File: src/rtl/coin_pkg.sv
// Shared definitions for the coin intake front end.
// Contents:
//   coin_code_t     - 2-bit code for one coin stored in the FIFO.
//   CENTS_N/D/Q     - value of each coin in cents.
//   coin_cents()    - converts a coin code to its value in cents.
package coin_pkg;

  typedef enum logic [1:0] {
    COIN_NONE = 2'd0,
    COIN_N    = 2'd1,
    COIN_D    = 2'd2,
    COIN_Q    = 2'd3
  } coin_code_t;

  localparam int CENTS_N = 5;
  localparam int CENTS_D = 10;
  localparam int CENTS_Q = 25;

  function automatic logic [7:0] coin_cents(input coin_code_t code);
    logic [7:0] cents;
    case (code)
      COIN_N:  cents = 8'(CENTS_N);
      COIN_D:  cents = 8'(CENTS_D);
      COIN_Q:  cents = 8'(CENTS_Q);
      default: cents = 8'd0;
    endcase
    return cents;
  endfunction

endpackage

File: src/rtl/coin_debounce.sv
// One sensor channel: 2-flop synchroniser, debounce counter and rising-edge
// detect on the debounced (stable) level.
// Ports:
//   clk, reset - system clock, synchronous active-high reset
//   raw        - asynchronous, bouncy sensor level
//   rise       - one-cycle pulse, registered on the edge at which the
//                stable level goes from 0 to 1
module coin_debounce
  import coin_pkg::*;
#(
  parameter int DEBOUNCE_CYCLES = 4
) (
  input  logic clk,
  input  logic reset,
  input  logic raw,
  output logic rise
);

  localparam logic [3:0] LIMIT = 4'(DEBOUNCE_CYCLES);

  logic       sync1_reg;
  logic       sync2_reg;
  logic       stable_reg;
  logic [3:0] count_reg;

  always_ff @(posedge clk) begin
    if (reset) begin
      sync1_reg  <= 1'b0;
      sync2_reg  <= 1'b0;
      stable_reg <= 1'b0;
      count_reg  <= 4'd0;
      rise       <= 1'b0;
    end else begin
      sync1_reg <= raw;
      sync2_reg <= sync1_reg;
      rise      <= 1'b0;
      if (sync2_reg != stable_reg) begin
        // The counter has to have reached the limit before the level is
        // taken, so a new level must be seen on LIMIT+1 consecutive edges.
        if (count_reg == LIMIT) begin
          stable_reg <= sync2_reg;
          count_reg  <= 4'd0;
          rise       <= sync2_reg;
        end else begin
          count_reg <= count_reg + 4'd1;
        end
      end else begin
        count_reg <= 4'd0;
      end
    end
  end

endmodule

File: src/rtl/coin_intake_frontend.sv
// Coin intake front end: conditions the three raw coin sensors into clean,
// mutually exclusive one-cycle N_in/D_in/Q_in pulses for the vending FSM.
// Coins are debounced, held in per-channel pending bits, serialised into a
// FIFO (priority Q > D > N) and popped with a minimum idle gap.
// Ports:
//   clk, reset                     - clock, synchronous active-high reset
//   nickel_raw/dime_raw/quarter_raw- raw sensor levels
//   accept_en                      - downstream may take coins
//   N_in/D_in/Q_in                 - one-cycle coin pulses
//   coin_reject                    - one-cycle pulse, coin sent to return chute
//   queue_level                    - FIFO occupancy
// Optional (macro COIN_CREDIT_TOTAL_EN):
//   clear_total                    - zero the running total
//   credit_total                   - saturating running total of popped cents
module coin_intake_frontend
  import coin_pkg::*;
#(
  parameter int DEBOUNCE_CYCLES = 4,
  parameter int QUEUE_DEPTH     = 4,
  parameter int GAP_CYCLES      = 2
) (
  input  logic                           clk,
  input  logic                           reset,
  input  logic                           nickel_raw,
  input  logic                           dime_raw,
  input  logic                           quarter_raw,
  input  logic                           accept_en,
`ifdef COIN_CREDIT_TOTAL_EN
  input  logic                           clear_total,
  output logic [7:0]                     credit_total,
`endif
  output logic                           N_in,
  output logic                           D_in,
  output logic                           Q_in,
  output logic                           coin_reject,
  output logic [$clog2(QUEUE_DEPTH):0]   queue_level
);

  localparam int AW = $clog2(QUEUE_DEPTH);
  localparam int LW = AW + 1;
  localparam logic [3:0] GAP = 4'(GAP_CYCLES);

  // Channel index: 0 = nickel, 1 = dime, 2 = quarter.
  logic [2:0] raw_vec;
  logic [2:0] rise;
  assign raw_vec = {quarter_raw, dime_raw, nickel_raw};

  genvar gi;
  generate
    for (gi = 0; gi < 3; gi++) begin : g_chan
      coin_debounce #(
        .DEBOUNCE_CYCLES(DEBOUNCE_CYCLES)
      ) u_debounce (
        .clk  (clk),
        .reset(reset),
        .raw  (raw_vec[gi]),
        .rise (rise[gi])
      );
    end
  endgenerate

  logic [2:0]    pending_reg;
  logic [2:0]    pending_next;
  logic [2:0]    eff_pending;
  logic [2:0]    wr_mask;
  coin_code_t    wr_code;
  coin_code_t    mem [QUEUE_DEPTH];
  logic [AW-1:0] wr_ptr_reg;
  logic [AW-1:0] rd_ptr_reg;
  logic [LW-1:0] count_reg;
  logic [3:0]    gap_reg;
  coin_code_t    head;
  logic          full;
  logic          empty;
  logic          do_pop;
  logic          do_write;

  assign head  = mem[rd_ptr_reg];
  assign full  = (count_reg == LW'(QUEUE_DEPTH));
  assign empty = (count_reg == '0);
  assign queue_level = count_reg;

  // A fresh coin event is considered in the same cycle it appears, so the
  // FIFO write lands one edge after the stable level rises.
  assign eff_pending = pending_reg | rise;

  assign do_pop = accept_en && !empty && (gap_reg == 4'd0);
  // A pop frees a slot on the same edge, so a full FIFO still accepts a write.
  assign do_write = (|eff_pending) && (!full || do_pop);

  always_comb begin
    wr_code = COIN_NONE;
    wr_mask = 3'b000;
    if (eff_pending[2]) begin
      wr_code = COIN_Q;
      wr_mask = 3'b100;
    end else if (eff_pending[1]) begin
      wr_code = COIN_D;
      wr_mask = 3'b010;
    end else if (eff_pending[0]) begin
      wr_code = COIN_N;
      wr_mask = 3'b001;
    end
  end

  assign pending_next = eff_pending & ~(do_write ? wr_mask : 3'b000);

  // Storage has no reset; only the pointers define which entries are valid.
  always_ff @(posedge clk) begin
    if (do_write) begin
      mem[wr_ptr_reg] <= wr_code;
    end
  end

  always_ff @(posedge clk) begin
    if (reset) begin
      pending_reg <= 3'b000;
      wr_ptr_reg  <= '0;
      rd_ptr_reg  <= '0;
      count_reg   <= '0;
      gap_reg     <= 4'd0;
      N_in        <= 1'b0;
      D_in        <= 1'b0;
      Q_in        <= 1'b0;
      coin_reject <= 1'b0;
    end else begin
      pending_reg <= pending_next;
      // A coin arriving on a channel whose pending bit is already held
      // cannot be stored.
      coin_reject <= |(rise & pending_reg);

      if (do_write) begin
        wr_ptr_reg <= wr_ptr_reg + 1'b1;
      end
      if (do_pop) begin
        rd_ptr_reg <= rd_ptr_reg + 1'b1;
      end

      case ({do_write, do_pop})
        2'b10:   count_reg <= count_reg + 1'b1;
        2'b01:   count_reg <= count_reg - 1'b1;
        default: count_reg <= count_reg;
      endcase

      N_in <= do_pop && (head == COIN_N);
      D_in <= do_pop && (head == COIN_D);
      Q_in <= do_pop && (head == COIN_Q);

      if (do_pop) begin
        gap_reg <= GAP;
      end else if (gap_reg != 4'd0) begin
        gap_reg <= gap_reg - 4'd1;
      end
    end
  end

`ifdef COIN_CREDIT_TOTAL_EN
  logic [8:0] credit_sum;
  assign credit_sum = {1'b0, credit_total} + {1'b0, coin_cents(head)};

  always_ff @(posedge clk) begin
    if (reset) begin
      credit_total <= 8'd0;
    end else if (clear_total) begin
      credit_total <= 8'd0;
    end else if (do_pop) begin
      credit_total <= credit_sum[8] ? 8'hFF : credit_sum[7:0];
    end
  end
`endif

endmodule

File: config.mk
export PLATFORM = ihp-sg13g2
export DESIGN_NAME = coin_intake_frontend
export DESIGN_NICKNAME = d
export VERILOG_FILES = /design/src/rtl/coin_pkg.sv /design/src/rtl/coin_debounce.sv /design/src/rtl/coin_intake_frontend.sv
export SDC_FILE = /design/constraint.sdc
export NUM_CORES = 1
export LEC_CHECK = 0
export ABC_AREA = 1
export BUFFER_PORTS_ARGS = -buffer_cell sg13g2_buf_2
export CORE_ASPECT_RATIO = 1.25
export CORE_MARGIN = 18
export CORE_UTILIZATION = 25
export CTS_CLUSTER_SIZE = 5
export DETAILED_ROUTE_END_ITERATION = 12
export PLACE_DENSITY = 0.46
export SYNTH_ARGS = -nofsm -noshare
export SYNTH_HDL_FRONTEND = slang
export SYNTH_SLANG_ARGS = --single-unit
File: constraint.sdc
create_clock -name clk -period 1.2 [get_ports clk]
set_input_delay 0.24 -clock clk [delete_from_list [all_inputs] [get_ports clk]]
set_output_delay 0.24 -clock clk [all_outputs]
set_load 0.03 [all_outputs]
==> summary.txt, run 1 <==
Outcome
  – Status: complete, no violations

Clocking
  – CTS Buf Count: 9
  – CTS tree: done
  – Post_cts resized: 0
  – Clock Latency Late Sink: about 170 ps
  – CTS sink cnt: 52
  – Post-CTS setup buffer count: 0
  – Clock buffer depth: 2
  – Clock transition time at the flip-flop clock pins of the worst setup and hold paths: 30 ps
  – # H-tree levels: 3
  – Root buffer cell: buf_8
  – CTS hold repair buffers: 0

GRT
  – GRT Overall Usage: a little over 3%
  – Pin count of the biggest net entering global routing: 9
  – Global-route wire length before repair: slightly above 9000 um
  – Vias in the first global route: ~1.7k
  – GRT overflow: 0
  – Initial antenna violation count: 0

STA
  – Clock Skew: approximately 2.3 ps
  – Fmax: approximately 940 MHz
  – Max-fanout violation count: 0
  – Post-Route Setup TNS: 0 ps
  – Worst Tran Pin Value: 241 ps
  – Minimum clock period: 1070 ps
  – Relative slew slack: around 90%
  – Final Max Slew Viols: 0
  – Post-route clock period utilization: a little under 90%
  – Worst Slack Setup Final: ~130 ps
  – Final hold viol count: 0
  – RSZ-0062 raised after global routing: no
  – Finish-stage setup viols: 0

Die
  – Core area: 16000 um2
  – # Taps: 0
  – Row cnt: 37
  – I/O pin total: 13
  – Die Span Y: around 180 um
  – Chip width: between 150 and 200 um
  – Area of the die: between 20000 and 30000 um2
  – Initial Util: around a quarter

Setup path
  – CP Capture Type: register
  – Critical path buffers and inverters: 2
  – Most frequent CP cell: a21oi_1
  – Critical Path RT: around 1300 ps
  – Arrival time at the worst endpoint: about 1100 ps
  – Critical Path Fanout Max: 5
  – Crit path max-delay family: simple AND/OR/NAND/NOR gates
  – WP depth: 8
  – Crit-path slowest cell: dfrbpq_1
  – Reg2Reg Depth: 8
  – Worst path max stage delay: about 200 ps
  – Critical Path Source Type: register
  – WS Path Type: reg2reg
  – Worst-path cell chain: nor2_2, nand4_1, buf_4, nor2b_2, inv_2, a21oi_1, o21ai_1, a21oi_1

Yosys
  – Top cell type by total area after synthesis: dfrbpq_1
  – Post-Synthesis Cells: 241
  – Sequential fraction of the synthesis area: 61.6%
  – Largest cells by area after synthesis: dfrbpq_1 (62%), nor2_1 (4.7%), nand2_1 (4.6%)
  – Mapped cell area: between 4000 and 5000 um2
  – FF+latch count, synth: 52
  – Syn Area/Cell: 17.2 um2
  – Library cells used by synthesis: 24
  – Yosys top cell area share: roughly three fifths
  – Synth warn: 1

Placement
  – # port buffers: 12
  – Placer Congestion: between 0.4 and 0.5
  – Pre-CTS setup slack: -1.44 ps
  – HPWL Detailed: approximately 4300 um

Finish
  – Max FFs per register: 12
  – Layout area overhead: 18.3%
  – Antenna Cells: 0
  – Layout cell share with drive strength beyond 1: ~12%
  – FILL cells: 1100
  – NumNets Final: 326

Worst hold path
  – Worst hold path cell count: 2
  – Min-Delay Path Class: in2reg

Route
  – Total number of vias: about 1.6k
  – Number of DRC markers in iteration 0: 27
  – Via/cell ratio: between 4 and 5
  – Wire per inst: 17.4 um
  – Final WL: between 5000 and 6000 um
  – Drt pass-1 iters: 4
  – DRC Markers: 0
  – Post-route ant nets: 0

Power
  – Static Leakage: around 710 nW
  – Max VDD drop: roughly 0.021 V
  – P per Cell Area: between 800 and 900 nW/um2

Run
  – Max-cap violations: 0
-- per-layer routing --
layer	wire [um]	GRT usage, %
Metal4	51	0
Metal3	2520	5.29
Metal5	0	0
Metal2	3040	7.37
-- area by class of cell --
class | instances | area [um2] | share of cell area (%)
Clock inverter | 4 | 21.8 | 0.445
Timing Repair Buffer | 20 | 174 | 3.56
Multi-Input combinational cell | 150 | 1360 | 27.9
Sequential cell | 52 | 2550 | 52.1
Clock buffer | 9 | 212 | 4.34
Inverter | 35 | 196 | 4.00
Tie cell | 52 | 377 | 7.71
-- synthesized netlist by cell type --
| cell | number |
|---|---|
| nand2b_1 | 1 |
| nor2b_2 | 2 |
| nand4_1 | 1 |
| nor2b_1 | 11 |
| nor3_1 | 16 |
| nand3_1 | 10 |
| and3_1 | 1 |
| inv_1 | 32 |
| nor2_1 | 27 |
| a21oi_1 | 16 |
| nor4_1 | 4 |
| nor3_2 | 2 |
| nor2_2 | 3 |
| inv_2 | 3 |
| dfrbpq_1 | 52 |
| a21oi_2 | 1 |
| tiehi | 1 |
| xnor2_1 | 3 |
| a221oi_1 | 1 |
| nand2_1 | 26 |
| xor2_1 | 4 |
| o21ai_1 | 15 |
| buf_1 | 3 |
| nand2_2 | 6 |
-- final timing paths --
| path | endpoint | slack (ps) | startpoint |
|---|---|---|---|
| worst max-delay path | gap_reg[1] | 130 | gap_reg[1] |
| worst min register to register | g_chan[1].u_debounce.sync2_reg | 260 | g_chan[1].u_debounce.sync1_reg |
| worst min-delay path | g_chan[2].u_debounce.sync1_reg | 210 | quarter_raw |
| worst max register to register | gap_reg[1] | 130 | gap_reg[1] |
-- cells by family after synthesis --
| family | share of synthesized area (%) |
|---|---|
| buffers and inverters | 5.26 |
| xor gates and xnor gates | 2.46 |
| and+or+nand+nor | 23.0 |
| DFF | 61.6 |
| AOI/OAI and AO/OA | 7.50 |
| other | 0.175 |
-- metrics by stage --
step                      std cells  instance area [um2]  util, %  total power [mW]  hold slack (ps)
after floorplan                 292                 4510        -              2.95              246
after global placement          308                 4640     28.9              3.08              249
after detailed placement        308                 4640     28.9              3.08              250
after CTS                       321                 4880     30.4              4.08              200
after global routing            322                 4890     30.5              4.22              195
final                           322                 4890     30.5              4.04              213
-- cell usage in the layout (no fill, tap or decap), types with 6 or more instances in the layout --
cell / netlist / routed
inv_1: 32 / 36
nor2_1: 27 / 27
dfrbpq_1: 52 / 52
tiehi: 1 / 52
nor2b_1: 11 / 11
buf_8: 0 / 9
nand2_1: 26 / 26
nor3_1: 16 / 16
buf_1: 3 / 7
nand3_1: 10 / 10
o21ai_1: 15 / 15
a21oi_1: 16 / 16
nand2_2: 6 / 6
buf_2: 0 / 12
-- power breakdown --
group / switching (mW) / total, mW / internal (mW)
sequential: 0.0682 / 2.58 / 2.51
combinational: 0.286 / 0.479 / 0.193
clock: 0.419 / 0.981 / 0.562
total: 0.773 / 4.04 / 3.27
Note: power is estimated with default switching activity, not from simulation.
==> inputs of run 2 (changes only) <==
Clock period 1.2 ns to 1.15 ns, I/O delays scaled along.
==> summary.txt, run 2 (same netlist as run 1, synthesis figures left out) <==
Outcome
  – Status: complete, no violations (unchanged)

Route
  – Number of DRC markers in iteration 0: 38 (was 27)
  – Via/cell ratio: 4.88 (was 4.97)
  – Drt pass-1 iters: 4 (unchanged)
  – DRC Markers: 0 (unchanged)
  – Final WL: 5470 um (was 5610 um)
  – Post-route ant nets: 0 (unchanged)
  – Total number of vias: 1611 (was 1600)
  – Wire per inst: 16.6 um (was 17.4 um)

Placement
  – Placed cells: 315 (was 308)
  – Placer Congestion: 0.455 (was 0.458)
  – Pre-CTS setup slack: -0.623 ps (was -1.44 ps)
  – Post-DP Area: 4700 um2 (was 4640 um2)
  – HPWL Detailed: 4180 um (was 4310 um)
  – # port buffers: 12 (unchanged)

Clocking
  – Root buffer cell: buf_8 (unchanged)
  – # H-tree levels: 3 (unchanged)
  – CTS tree: done (unchanged)
  – CTS Buf Count: 9 (unchanged)
  – CTS sink cnt: 52 (unchanged)
  – Clock buffer depth: 2 (unchanged)
  – Clock transition time at the flip-flop clock pins of the worst setup and hold paths: 30 ps (about the same)
  – Clock Latency Late Sink: 170 ps (about the same)

STA
  – RSZ-0062 raised after global routing: yes (was no)
  – Min Hold Slack: 200 ps (was 213 ps)
  – Post-route clock period utilization: 90.4% (was 88.9%)
  – Minimum clock period: 1040 ps (was 1070 ps)
  – Relative slew slack: 91.1% (was 90.4%)
  – Max-fanout violation count: 0 (unchanged)
  – Final Max Slew Viols: 0 (unchanged)
  – Clock Skew: 2.16 ps (was 2.28 ps)
  – Fmax: 962 MHz (was 937 MHz)
  – Finish-stage setup viols: 0 (unchanged)
  – Final hold viol count: 0 (unchanged)
  – Worst Slack Setup Final: 111 ps (was 133 ps)
  – Post-Route Setup TNS: 0 ps (unchanged)
  – Worst Tran Pin Value: 222 ps (was 241 ps)

Setup path
  – WP depth: 8 (unchanged)
  – Arrival time at the worst endpoint: 1090 ps (was 1120 ps)
  – CP Capture Type: register (unchanged)
  – Crit-path slowest cell: dfrbpq_1 (unchanged)
  – Critical path buffers and inverters: 2 (unchanged)
  – Critical Path Fanout Max: 5 (unchanged)
  – Critical Path RT: 1200 ps (was 1250 ps)
  – Critical Path Source Type: register (unchanged)
  – Worst path max stage delay: 180 ps (was 200 ps)
  – Worst-path cell chain: nor2_2, nand4_1, buf_2, nor2b_2, inv_2, a21oi_2, xor2_1, nor2_1 (was nor2_2, nand4_1, buf_4, nor2b_2, inv_2, a21oi_1, o21ai_1, a21oi_1)
  – WS Path Type: reg2reg (unchanged)
  – Reg2Reg Depth: 8 (unchanged)
  – Crit path max-delay family: simple AND/OR/NAND/NOR gates (unchanged)

Die
  – Core area: 16000 um2 (unchanged)
  – Die Span Y: 180 um (unchanged)
  – # Taps: 0 (unchanged)
  – I/O pin total: 13 (unchanged)
  – Area of the die: 27200 um2 (unchanged)
  – Chip width: 151 um (unchanged)
  – Initial Util: 25.8% (unchanged)
  – Row cnt: 37 (unchanged)

Finish
  – Area of the multi-input gates: 1370 um2 (was 1360 um2)
  – Layout cell share with drive strength beyond 1: 12.7% (was 12.1%)
  – FILL cells: 1094 (was 1100)
  – NumNets Final: 334 (was 326)
  – Register area: 2550 um2 (unchanged)
  – Non-Filler Instances: 330 (was 322)
  – Finished layout cell area: 4960 um2 (was 4890 um2)
  – Post-layout util: 30.9% (was 30.5%)
  – Antenna Cells: 0 (unchanged)
  – Commonest non-fill, non-tap cells in the layout: dfrbpq_1 (52), tiehi (52), inv_1 (36), nor2_1 (27), nand2_1 (26) (unchanged)
  – Max FFs per register: 12 (unchanged)
  – Layout area overhead: 19.8% (was 18.3%)

Worst hold path
  – Worst hold path cell count: 2 (unchanged)
  – Min-Delay Path Class: in2reg (unchanged)

GRT
  – Vias in the first global route: 1648 (was 1690)
  – GRT Overall Usage: 3.11% (was 3.12%)
  – Initial antenna violation count: 0 (unchanged)
  – Pin count of the biggest net entering global routing: 9 (unchanged)
  – GRT overflow: 0 (unchanged)
  – Global-route wire length before repair: 9250 um (was 9350 um)

Power
  – Static Leakage: 704 nW (was 706 nW)
  – Max VDD drop: 0.00535 V (was 0.0213 V)
  – P per Cell Area: 856 nW/um2 (was 826 nW/um2)
  – Post-layout power: 4.24 mW (was 4.04 mW)

Run
  – Max-cap violations: 0 (unchanged)
run 2: cell type report:
type | instances | area share (%)
Timing Repair Buffer | 28 | 4.65
Clock inverter | 4 | 0.439
Multi-Input combinational cell | 150 | 27.6
Inverter | 35 | 3.95
Tie cell | 52 | 7.62
Clock buffer | 9 | 4.28
Sequential cell | 52 | 51.4
run 2: worst paths after layout:
path / start / to / slack [ps]
worst max-delay path: gap_reg[1] / queue_level[0] / 110
worst min-delay path: reset / g_chan[1].u_debounce.rise / 200
worst max register to register: gap_reg[1] / queue_level[0] / 110
worst min register to register: g_chan[2].u_debounce.sync1_reg / g_chan[2].u_debounce.sync2_reg / 260
run 2: where the power goes:
group	internal, mW	total, mW	switching (mW)
clock	0.586	1.02	0.433
combinational	0.218	0.531	0.313
sequential	2.62	2.69	0.0675
total	3.43	4.24	0.813
run 2: timing repair:
action                     in CTS  in global routing
setup endpoints to repair       0                  7
gates resized for setup         0                  3
setup buffers                   0                  2
hold buffers                    0                  0
run 2: routing by layer:
layer	wire length [um]	up-vias	track usage (%)
Metal5	0	-	0
Metal4	8	0	0
Metal3	2580	4	5.60
Metal2	2890	669	6.95
Metal1	-	938	-
==> inputs of run 3 (changes only) <==
Settings changed: REMOVE_ABC_BUFFERS set to 1.
==> summary.txt, run 3 (same netlist as run 1, synthesis figures left out) <==
Setup path
  – Reg2reg setup slack: 90 ps (was 110 ps)
  – Worst r2r dst: queue_level[2] (was queue_level[0])
  – Critical Path RT: 1200 ps (about the same)
  – Critical Path Fanout Max: 3 (was 5)
  – Arrival time at the worst endpoint: 1120 ps (was 1090 ps)
  – Critical Path Source Type: register (unchanged)
  – CP Capture Type: register (unchanged)
  – WS Path Type: reg2reg (unchanged)
  – Reg2Reg Launch Point: gap_reg[0] (was gap_reg[1])
  – Reg2Reg Depth: 8 (unchanged)

Die
  – # Taps: 0 (unchanged)
  – I/O pin total: 13 (unchanged)
  – Chip width: 151 um (unchanged)
  – Die Span Y: 180 um (unchanged)
  – Core area: 16000 um2 (unchanged)
  – Row cnt: 37 (unchanged)
  – Initial Util: 25.8% (unchanged)
  – Area of the die: 27200 um2 (unchanged)

Worst hold path
  – Worst hold path cell count: 2 (unchanged)
  – Min-Delay Path Class: in2reg (unchanged)
  – HP Start: dime_raw (was reset)
  – Worst Hold End: g_chan[1].u_debounce.sync1_reg (was g_chan[1].u_debounce.rise)

Placement
  – # port buffers: 12 (unchanged)
  – HPWL Detailed: 4210 um (was 4180 um)
  – Pre-CTS setup slack: -46.3 ps (was -0.623 ps)
  – Placed cells: 314 (was 315)
  – Placer Congestion: 0.456 (was 0.455)

Clocking
  – Post-CTS setup buffer count: 0 (unchanged)
  – Root buffer cell: buf_8 (unchanged)
  – Clock Latency Late Sink: 170 ps (about the same)
  – Clock transition time at the flip-flop clock pins of the worst setup and hold paths: 30 ps (about the same)
  – # H-tree levels: 3 (unchanged)
  – Post_cts resized: 0 (unchanged)
  – CTS hold repair buffers: 0 (unchanged)
  – Clock buffer depth: 2 (unchanged)
  – CTS tree: done (unchanged)
  – CTS sink cnt: 52 (unchanged)
  – CTS Buf Count: 9 (unchanged)

Finish
  – NumNets Final: 333 (was 334)
  – FILL cells: 1093 (was 1094)
  – Non-Filler Instances: 329 (was 330)
  – Commonest non-fill, non-tap cells in the layout: dfrbpq_1 (52), tiehi (52), inv_1 (36), nor2_1 (27), nand2_1 (26) (unchanged)
  – Antenna Cells: 0 (unchanged)
  – Layout area overhead: 19.3% (was 19.8%)
  – Max FFs per register: 12 (unchanged)
  – Post-layout util: 30.8% (was 30.9%)
  – Layout cell share with drive strength beyond 1: 11.6% (was 12.7%)

STA
  – Max-fanout violation count: 0 (unchanged)
  – Worst Slack Setup Final: 86.5 ps (was 111 ps)
  – Clock Skew: 2.95 ps (was 2.16 ps)
  – Finish-stage setup viols: 0 (unchanged)
  – Relative slew slack: 90.7% (was 91.1%)
  – Post-route clock period utilization: 92.5% (was 90.4%)
  – Fmax: 940 MHz (was 962 MHz)
  – Minimum clock period: 1060 ps (was 1040 ps)
  – Final Max Slew Viols: 0 (unchanged)
  – RSZ-0062 raised after global routing: yes (unchanged)
  – Final hold viol count: 0 (unchanged)
  – Worst Tran Pin Value: 234 ps (was 222 ps)

Power
  – Post-layout power: 4.21 mW (was 4.24 mW)
  – P per Cell Area: 852 nW/um2 (was 856 nW/um2)
  – Max VDD drop: 0.00929 V (was 0.00535 V)
  – Static Leakage: 706 nW (was 704 nW)

GRT
  – Initial antenna violation count: 0 (unchanged)
  – Pin count of the biggest net entering global routing: 9 (unchanged)
  – Vias in the first global route: 1622 (was 1648)
  – GRT overflow: 0 (unchanged)
  – GRT Overall Usage: 3.04% (was 3.11%)
  – Global-route wire length before repair: 9190 um (was 9250 um)

Route
  – Via/cell ratio: 4.86 (was 4.88)
  – Number of DRC markers in iteration 0: 41 (was 38)
  – Final WL: 5450 um (was 5470 um)
  – Total number of vias: 1598 (was 1611)
  – Post-route ant nets: 0 (unchanged)
  – Wire per inst: 16.6 um (about the same)
  – DRC Markers: 0 (unchanged)
  – Drt pass-1 iters: 4 (unchanged)

Outcome
  – Status: complete, no violations (unchanged)

Run
  – Max-cap violations: 0 (unchanged)
## run 3: cell count changes in the layout (fill, tap and decap cells not counted)
cell / change
a21oi_1: +1
buf_1: +2
buf_2: -3
a21oi_2: -1
## run 3: cell type report
| cell class | instances | area, um2 | area share, % |
|---|---|---|---|
| clock inverters | 4 | 21.8 | 0.441 |
| multi-input cells | 150 | 1360 | 27.6 |
| tie cells | 52 | 377 | 7.64 |
| flip-flops and latches | 52 | 2550 | 51.6 |
| repair buffers | 27 | 218 | 4.41 |
| inverters | 35 | 196 | 3.97 |
| clock buffers | 9 | 212 | 4.30 |
## run 3: worst max-delay path by stage
stage	start	endpoint	depth (start not counted)
6_report	gap_reg[0]	queue_level[2]	8
5_1_grt	gap_reg[0]	mem[1][0]	8
4_1_cts	gap_reg[0]	gap_reg[1]	7
3_5_place_dp	accept_en	gap_reg[1]	7
3_3_place_gp	accept_en	gap_reg[1]	7
2_1_floorplan	queue_level[0]	queue_level[2]	9
## run 3: critical path, stage by stage, from the launching register on
cell and delay [ps]:
dfrbpq_1 180, nor2_2 70, nand4_1 150, buf_1 120, a21oi_1 130, nand3_1 130, nand3_1 60, nand2_1 50
nor2b_1 50
## run 3: metal layers
metal	routed length [um]	track usage, %	up-vias
Metal5	0	0	-
Metal4	0	0	0
Metal3	2290	4.75	0
Metal2	3150	7.73	662
Metal1	-	-	936
## run 3: per-stage QoR
step	setup TNS (ps)	instance area [um2]	hold WS (ps)
after floorplan	0	4490	243
after global placement	0	4690	248
after detailed placement	-165	4690	250
after CTS	0	4920	193
after global routing	-122	4940	186
final	0	4940	206
## run 3: power by group
group | switching, mW | internal [mW] | total, mW
clock | 0.435 | 0.586 | 1.02
combinational | 0.298 | 0.198 | 0.496
sequential | 0.0654 | 2.62 | 2.69
total | 0.798 | 3.41 | 4.21
